==> src/rtl/fifo_pkg.sv <==
// fifo_pkg: shared constants and helpers for the bridge FIFOs.
package fifo_pkg;
  localparam int DEF_WIDTH = 8;
  localparam int DEF_DEPTH = 16;
  // Bit positions of the error flags inside the bridge status register.
  localparam int ERR_OVF_BIT = 0;
  localparam int ERR_UDF_BIT = 1;
  function automatic int clog2(input int v);
    int r;
    r = 0;
    while ((1 << r) < v) r++;
    return r;
  endfunction
endpackage

==> src/rtl/sync_fifo_flex_if.sv <==
// sync_fifo_flex_if: FIFO data/handshake/status bundle; peak_count exists only with FIFO_PEAK_TRACK_EN.
interface sync_fifo_flex_if
  import fifo_pkg::*;
#(
  parameter int WIDTH = DEF_WIDTH,
  parameter int DEPTH = DEF_DEPTH
);
  localparam int CNT_W = clog2(DEPTH) + 1;
  logic flush;
  logic [WIDTH-1:0] wr_data;
  logic wr_en;
  logic full;
  logic almost_full;
  logic rd_en;
  logic [WIDTH-1:0] rd_data;
  logic empty;
  logic almost_empty;
  logic [CNT_W-1:0] count;
  logic overflow;
  logic underflow;
  logic clr_err;
`ifdef FIFO_PEAK_TRACK_EN
  logic [CNT_W-1:0] peak_count;
  modport master (output flush, wr_data, wr_en, rd_en, clr_err,
                  input full, almost_full, rd_data, empty, almost_empty, count, overflow, underflow, peak_count);
  modport slave (input flush, wr_data, wr_en, rd_en, clr_err,
                 output full, almost_full, rd_data, empty, almost_empty, count, overflow, underflow, peak_count);
`else
  modport master (output flush, wr_data, wr_en, rd_en, clr_err,
                  input full, almost_full, rd_data, empty, almost_empty, count, overflow, underflow);
  modport slave (input flush, wr_data, wr_en, rd_en, clr_err,
                 output full, almost_full, rd_data, empty, almost_empty, count, overflow, underflow);
`endif
endinterface

==> src/rtl/fifo_flag_gen.sv <==
// fifo_flag_gen: occupancy and status flags derived from wrap-bit pointers.
module fifo_flag_gen #(
  parameter int ADDR_W = 4,
  parameter int AF_THRESH = 14,
  parameter int AE_THRESH = 1
) (
  input  logic [ADDR_W:0] wr_ptr,
  input  logic [ADDR_W:0] rd_ptr,
  output logic            full,
  output logic            empty,
  output logic            almost_full,
  output logic            almost_empty,
  output logic [ADDR_W:0] count
);
  localparam logic [ADDR_W:0] AF = (ADDR_W+1)'(AF_THRESH);
  localparam logic [ADDR_W:0] AE = (ADDR_W+1)'(AE_THRESH);
  assign count = wr_ptr - rd_ptr;
  assign empty = wr_ptr == rd_ptr;
  assign full = (wr_ptr[ADDR_W] != rd_ptr[ADDR_W]) && (wr_ptr[ADDR_W-1:0] == rd_ptr[ADDR_W-1:0]);
  assign almost_full = count >= AF;
  assign almost_empty = count <= AE;
endmodule

==> src/rtl/sync_fifo_flex.sv <==
// sync_fifo_flex: parametrised FWFT FIFO with flush and sticky errors.
// Optional FIFO_PEAK_TRACK_EN adds a peak occupancy register on bus.peak_count.
module sync_fifo_flex
  import fifo_pkg::*;
#(
  parameter int WIDTH = DEF_WIDTH,
  parameter int DEPTH = DEF_DEPTH,
  parameter int AF_THRESH = DEPTH - 2,
  parameter int AE_THRESH = 1
) (
  input logic clk,
  input logic rst_n,
  sync_fifo_flex_if.slave bus
);
  localparam int ADDR_W = clog2(DEPTH);
  logic [WIDTH-1:0] mem [DEPTH];
  logic [ADDR_W:0] wr_ptr, rd_ptr, wr_nxt, rd_nxt, count;
  logic full, empty, almost_full, almost_empty, wr_accept, rd_accept, overflow, underflow;
  fifo_flag_gen #(.ADDR_W(ADDR_W), .AF_THRESH(AF_THRESH), .AE_THRESH(AE_THRESH)) u_flags (
    .wr_ptr(wr_ptr), .rd_ptr(rd_ptr), .full(full), .empty(empty),
    .almost_full(almost_full), .almost_empty(almost_empty), .count(count)
  );
  assign rd_accept = bus.rd_en && !empty;
  assign wr_accept = bus.wr_en && (!full || rd_accept);
  // Flush wins over both handshakes: nothing is stored, popped or flagged.
  assign wr_nxt = bus.flush ? '0 : wr_ptr + {{ADDR_W{1'b0}}, wr_accept};
  assign rd_nxt = bus.flush ? '0 : rd_ptr + {{ADDR_W{1'b0}}, rd_accept};
  always_ff @(posedge clk or negedge rst_n) begin
    if (!rst_n) begin
      wr_ptr <= '0;
      rd_ptr <= '0;
      overflow <= 1'b0;
      underflow <= 1'b0;
    end else begin
      wr_ptr <= wr_nxt;
      rd_ptr <= rd_nxt;
      overflow <= (bus.wr_en && !wr_accept && !bus.flush) || (overflow && !bus.clr_err);
      underflow <= (bus.rd_en && !rd_accept && !bus.flush) || (underflow && !bus.clr_err);
    end
  end
  always_ff @(posedge clk)
    if (wr_accept && !bus.flush) mem[wr_ptr[ADDR_W-1:0]] <= bus.wr_data;
  assign bus.rd_data = mem[rd_ptr[ADDR_W-1:0]];
  assign bus.full = full;
  assign bus.empty = empty;
  assign bus.almost_full = almost_full;
  assign bus.almost_empty = almost_empty;
  assign bus.count = count;
  assign bus.overflow = overflow;
  assign bus.underflow = underflow;
`ifdef FIFO_PEAK_TRACK_EN
  logic [ADDR_W:0] peak, next_count;
  assign next_count = wr_nxt - rd_nxt;
  always_ff @(posedge clk or negedge rst_n)
    if (!rst_n) peak <= '0;
    else peak <= (bus.flush || bus.clr_err) ? '0 : (next_count > peak ? next_count : peak);
  assign bus.peak_count = peak;
`endif
endmodule

==> src/flat_wrapper.sv <==
// flat-port wrapper written by rule: the top's interface ports become plain ports
module sync_fifo_flex_flat import fifo_pkg::*;
#(
  parameter int WIDTH = DEF_WIDTH,
  parameter int DEPTH = DEF_DEPTH,
  parameter int AF_THRESH = DEPTH - 2,
  parameter int AE_THRESH = 1
)
  (clk, rst_n, bus_flush, bus_wr_data, bus_wr_en, bus_rd_en, bus_clr_err, bus_full, bus_almost_full, bus_rd_data, bus_empty, bus_almost_empty, bus_count, bus_overflow, bus_underflow);
  sync_fifo_flex_if #(.WIDTH(WIDTH), .DEPTH(DEPTH)) bus_i ();
  input logic clk;
  input logic rst_n;
  input wire logic [$bits(bus_i.flush)-1:0] bus_flush;
  input wire logic [$bits(bus_i.wr_data)-1:0] bus_wr_data;
  input wire logic [$bits(bus_i.wr_en)-1:0] bus_wr_en;
  input wire logic [$bits(bus_i.rd_en)-1:0] bus_rd_en;
  input wire logic [$bits(bus_i.clr_err)-1:0] bus_clr_err;
  output wire logic [$bits(bus_i.full)-1:0] bus_full;
  output wire logic [$bits(bus_i.almost_full)-1:0] bus_almost_full;
  output wire logic [$bits(bus_i.rd_data)-1:0] bus_rd_data;
  output wire logic [$bits(bus_i.empty)-1:0] bus_empty;
  output wire logic [$bits(bus_i.almost_empty)-1:0] bus_almost_empty;
  output wire logic [$bits(bus_i.count)-1:0] bus_count;
  output wire logic [$bits(bus_i.overflow)-1:0] bus_overflow;
  output wire logic [$bits(bus_i.underflow)-1:0] bus_underflow;
  assign bus_i.flush = bus_flush;
  assign bus_i.wr_data = bus_wr_data;
  assign bus_i.wr_en = bus_wr_en;
  assign bus_i.rd_en = bus_rd_en;
  assign bus_i.clr_err = bus_clr_err;
  assign bus_full = bus_i.full;
  assign bus_almost_full = bus_i.almost_full;
  assign bus_rd_data = bus_i.rd_data;
  assign bus_empty = bus_i.empty;
  assign bus_almost_empty = bus_i.almost_empty;
  assign bus_count = bus_i.count;
  assign bus_overflow = bus_i.overflow;
  assign bus_underflow = bus_i.underflow;
  sync_fifo_flex #(.WIDTH(WIDTH), .DEPTH(DEPTH), .AF_THRESH(AF_THRESH), .AE_THRESH(AE_THRESH)) u_core (.clk(clk), .rst_n(rst_n), .bus(bus_i));
endmodule
==> config.mk <==
export PLATFORM = asap7
export DESIGN_NAME = sync_fifo_flex_flat
export DESIGN_NICKNAME = d
export VERILOG_FILES = /design/src/rtl/fifo_pkg.sv /design/src/rtl/sync_fifo_flex_if.sv /design/src/rtl/fifo_flag_gen.sv /design/src/rtl/sync_fifo_flex.sv /design/src/flat_wrapper.sv
export SDC_FILE = /design/constraint.sdc
export NUM_CORES = 1
export LEC_CHECK = 0
export BUFFER_PORTS_ARGS = -buffer_cell BUFx3_ASAP7_75t_R
export CAP_MARGIN = 10
export CORE_AREA = 1 1 16.2 16.4
export CORNER = BC
export CTS_CLUSTER_DIAMETER = 15
export DETAILED_ROUTE_END_ITERATION = 16
export DIE_AREA = 0 0 17.2 17.4
export GPL_TIMING_DRIVEN = 0
export PLACE_DENSITY = 0.65
export RECOVER_POWER = 100
export SLEW_MARGIN = 20
export SYNTH_ARGS = -nofsm -noshare
export SYNTH_HDL_FRONTEND = slang
export SYNTH_SLANG_ARGS = --single-unit
==> constraint.sdc <==
# times in ps, capacitances in fF
create_clock -name clk -period 290 [get_ports clk]
set_input_delay 29 -clock clk [delete_from_list [all_inputs] [get_ports clk]]
set_output_delay 29 -clock clk [all_outputs]
set_load 0.5 [all_outputs]
After elaboration in Yosys (flattened, before gate mapping)
Memories as Yosys holds them, arrays and structs flattened. Index checks and enable logic that the tools add are counted.

Bits of input ports: 14. Memories kept: 1. Logic and storage cells: 36. RAM bits: 128. Output and inout port bits: 19. Register bits: 12.

Equality and inequality tests: 3. Reduce and logical (&&, ||, !) cells: 19. Order comparisons: 2. $add $sub $neg: 3. Muxes and demuxes: 4.

Memories: u_core.mem (depth 16, width 8, read ports 1, clocked after Yosys merged registers in 0, wr ports 1, RTL line sync_fifo_flex.sv:16) `logic [WIDTH-1:0] mem [DEPTH];`.

Operators by type and width (count): $add 5x1->5 (2); $logic_and 1x1->1 (10); $mux 5 (2); $logic_not 1->1 (6); $eq 5x5->1 (1); $ge 5x4->1 const B (1); $le 5x1->1 const B (1); $sub 5x5->5 (1); $eq 4x4->1 (1); $logic_or 1x1->1 (3); $mux 1 (2); $ne 1x1->1 (1).

Depth between registers and ports, before layout
Depth in word-level cells: 9. Gate-level depth with buffers: 11. Depth with buffers taken out: 7.

By module
Synthesis repeated with hierarchy kept, for this count alone.

Cells, all modules: 793. Area, all modules: 103.110 um2.

Modules (own cells, without submodules): sync_fifo_flex (instances 1, sequential area each 41.874 um2, area each 99.742 um2, cells an instance 763); fifo_flag_gen (instances 1, sequential area each 0.000 um2, area each 3.368 um2, cells an instance 30).

Least setup slack after synthesis
No wires, ideal clock.

Kind: register -> output. Start: reg u_core.rd_ptr[0]. End: out bus_almost_full. Data required time: 261.0 ps. Buffers on the path: 2. Stages on the path, launching flop included: 10. Data arrival time: 240.1 ps. Slack: 20.9 ps. Cell sequence: DFFASRHQNx1 -> INVx1 -> BUFx2 -> BUFx2 -> AND2x2 -> FAx1 -> MAJx2 -> MAJx2 -> XNOR2x2 -> OR2x2.

Word-level cells in the longest chain between the ends: 2.

RTL lines: start: declaration (RTL line sync_fifo_flex.sv:17) `logic [ADDR_W:0] wr_ptr, rd_ptr, wr_nxt, rd_nxt, count;`; start signal: assignment (RTL line sync_fifo_flex.sv:36) `rd_ptr <= rd_nxt;`; $sub 5x5->5 (RTL line fifo_flag_gen.sv:17) `assign count = wr_ptr - rd_ptr;`; via bus_count[4] (RTL line flat_wrapper.sv:23) `output wire logic [$bits(bus_i.count)-1:0] bus_count;`; $ge 5x4->1 (RTL line fifo_flag_gen.sv:20) `assign almost_full = count >= AF;`; end: declaration (RTL line flat_wrapper.sv:19) `output wire logic [$bits(bus_i.almost_full)-1:0] bus_almost_full;`.

The timed path passes the listed nets, and every way through them passes these cells.

Worst setup path after layout
Start: reg u_core.rd_ptr[0]. End: out bus_almost_full.

Word-level cells in the longest chain between the ends: 2.

RTL lines (RTL line): $sub 5x5->5 (fifo_flag_gen.sv:17); $ge 5x4->1 (fifo_flag_gen.sv:20).

No other way between the ends.

==> metrics.txt <==
slew margin rel.=81.1%; Slew Limit Fails=0; Hold Worst Slack=3.14 ps; Tightest Hold Check Type=in -> reg; largest net degree at the start of global routing=17; WL final=2560 um; drt pass-1 iters=5; Final setup viols=53; max_cap viols=0; die height=17.4 um; mapped cell area=102 um2; Leak=0.0885 uW; ratio of cells with drive above 1 in the final layout=49.0%; type of the worst setup path=reg -> out; largest stage delay on the critical path=48 ps; via count=7,430; Ports=33; critical path required time=261 ps; fillers=1,145; final setup margin=-30.0 ps; Total GRT Usage=10.1%; unique cell type count in the Yosys netlist=36; register area share after synthesis=41.1%; fraction of registers with async set/reset=8.57%; IO buf count=31; status=finished with violations; crit-path leading delay family=adder cells; Worst path slowest cell=DFFASRHQNx1; fmax=3120 MHz; Max VDD drop=5.72 mV; Starting Density=44.4%; YS warnings=1; Congestion Overflow GR=0; first-pass GRT wire length=3730 um; initial detailed-routing violation count=193; Final Skew=7.61 ps; failing checks=negative setup slack; crit path time final=320 ps; critical path launch point type=register; width of the die=17.2 um; clock slew at reported path FFs=12 ps; Buf/Inv on CP=4; htree depth=4; Synth Register Bits=140; CTS tree=done; CP Max Fanout=3; Slew @ Worst Pin=60.4 ps; area delta synth->final=19.3%; Cell Chain, Critical Path=INVx2 -> BUFx6f -> BUFx12f -> AND2x4 -> FAx1 -> MAJx2 -> MAJx2 -> XNOR2x2 -> OR2x2 -> BUFx3; vias in the first global route=6,649; setup_tns=-222 ps; Inserted Clock Buffers=17; Overall Power=2270 uW; Avg WL per Cell=2.55 um; die area=299 um2; Root Buffer=BUFx4; Tcrit/Tclk final=110%; ANT cells=0; Gate Count Post-Synth=765; PwrDens=18,700 nW/um2; RSZ-0062 raised after global routing=true; worst skew pair latency=65 ps; clock buffer depth=2; flop2flop setup slack=-9 ps; Primary FF master, synth=DFFHQNx1; Final nets=895; vias per cell=7.41; Finished Core Util=52.9%; Core ar.=229 um2; Antenna Violating Nets Remaining=0; Final Hold Viols=0; Synth Area per Inst=0.133 um2; Top cell by count, worst path=MAJx2; CTS sink cnt=140; Rows=56; detailed placement HPWL=1740 um; endpoint class of the critical path=output pin; drt drc=0; WP data arrival=291 ps; routability cong.=0.643
-- path summary, 6_finish.rpt --
path,start,to,cells after the start
max,u_core.rd_ptr[0],bus_almost_full,10
min,bus_wr_data[0],u_core.mem[7][0],4
min reg2reg,u_core.mem[8][7],u_core.mem[8][7],2
max in group asynchronous,rst_n,u_core.wr_ptr[4],5
max reg2reg,u_core.rd_ptr[0],u_core.mem[6][2],11
min in group asynchronous,rst_n,u_core.bus.underflow,5
-- power by group --
part / switching (uW) / internal [uW]
clock network: 305 / 577
logic: 216 / 323
registers: 47.4 / 805
total: 569 / 1710
-- tightest hold or removal path: cells and delay by family --
family / cells / cell delay (ps)
buffers and inverters: 2 / 24
AO/OA/AOI/OAI: 1 / 13
AND/OR/NAND/NOR: 1 / 11
-- cell type report --
| class | instances | area [um2] | share of cell area, % |
|---|---|---|---|
| clock buffers | 27 | 5.83 | 4.80 |
| multi-input cells | 530 | 53.2 | 43.8 |
| clock inverters | 4 | 0.365 | 0.300 |
| inverters | 27 | 1.30 | 1.07 |
| repair buffers | 84 | 7.57 | 6.23 |
| tie cells | 12 | 0.525 | 0.432 |
| flip-flops and latches | 140 | 41.9 | 34.5 |
| plain buffers | 67 | 7.49 | 6.17 |
| well taps | 112 | 3.27 | 2.69 |
-- layer usage --
layer	wire length, um	vias to the layer above	GRT usage [%]
M2	992	4105	23.9
M7	0	-	0
M5	49	0	2.11
M1	-	2811	-
M3	1260	461	20.5
M6	0	0	0
M4	252	53	2.79
-- sequential cells by signal, indices dropped and copies added, names as in the netlist --
signal / count
u_core.bus.underflow: 1
u_core.bus.overflow: 1
u_core.wr_ptr: 5
u_core.mem: 128
u_core.rd_ptr: 5
-- repair_timing --
| item | CTS | global route |
|---|---|---|
| cloned | 0 | 5 |
| setup buffers | 7 | 8 |
| setup endpoints to repair | 14 | 14 |
| pin swaps | 5 | 18 |
| hold buffers | 28 | 5 |
| hold endpoints to repair | 63 | 10 |
| gates resized for setup | 32 | 41 |
-- cells by family after synthesis --
logic type      synth area share (%)
compound gates                  28.2
xor+xnor                        1.91
fa+ha+maj                      0.659
buf+inv                         7.19
flops                           41.1
other cells                   0.0430
simple gates                    20.9
-- synthesized netlist by cell type, types with 2 or more instances --
cell type    instances  area, um2
AO32x1               2      0.233
AND5x1               2      0.233
DFFASRHQNx1         12       4.55
MAJx2                2      0.262
XNOR2x2              7       1.12
NAND2x1            126       11.0
OA21x2             157       16.0
OA211x2              3      0.350
AO211x2              4      0.933
OR2x2                3      0.262
DFFHQNx1           128       37.3
AO221x1             16       2.33
FAx1                 2      0.408
OAI22x1              8       1.17
OR5x1                9       1.05
AND2x2              70       6.12
AND3x1              12       1.05
XOR2x2               4      0.642
NOR2x1               7      0.612
BUFx6f              11       1.60
INVx1               25       1.09
BUFx3                9      0.787
BUFx2               45       3.28
AO21x1              86       7.52
OR4x1                4      0.408
-- metrics by stage --
step                cells  area, um2  setup slack (ps)
floorplan             776        102              20.9
global placement      919        108             -17.7
detailed placement    919        108             -17.0
CTS                   985        118             -33.4
global route         1003        121             -40.9
finish               1003        121             -30.0
-- layout by cell type (no fill, tap or decap), types with 3 or more instances in the layout --
| master | instances |
|---|---|
| AO221x1 | 16 |
| BUFx10 | 16 |
| AND2x2 | 59 |
| BUFx2 | 75 |
| AO211x2 | 4 |
| OA211x2 | 3 |
| XNOR2x2 | 7 |
| OR5x1 | 10 |
| NAND2x1 | 126 |
| BUFx3 | 47 |
| INVx3 | 3 |
| DFFASRHQNx1 | 12 |
| NOR2x1 | 6 |
| OAI22x1 | 8 |
| BUFx4f | 3 |
| AND2x4 | 11 |
| TIEHIx1 | 12 |
| XOR2x2 | 4 |
| BUFx12 | 6 |
| AO21x1 | 86 |
| OR4x1 | 4 |
| AND3x1 | 12 |
| BUFx12f | 11 |
| DFFHQNx1 | 128 |
| INVx1 | 23 |
| BUFx6f | 16 |
| OA21x2 | 157 |
| OR2x2 | 3 |
Power figures use the tool's default switching activity.
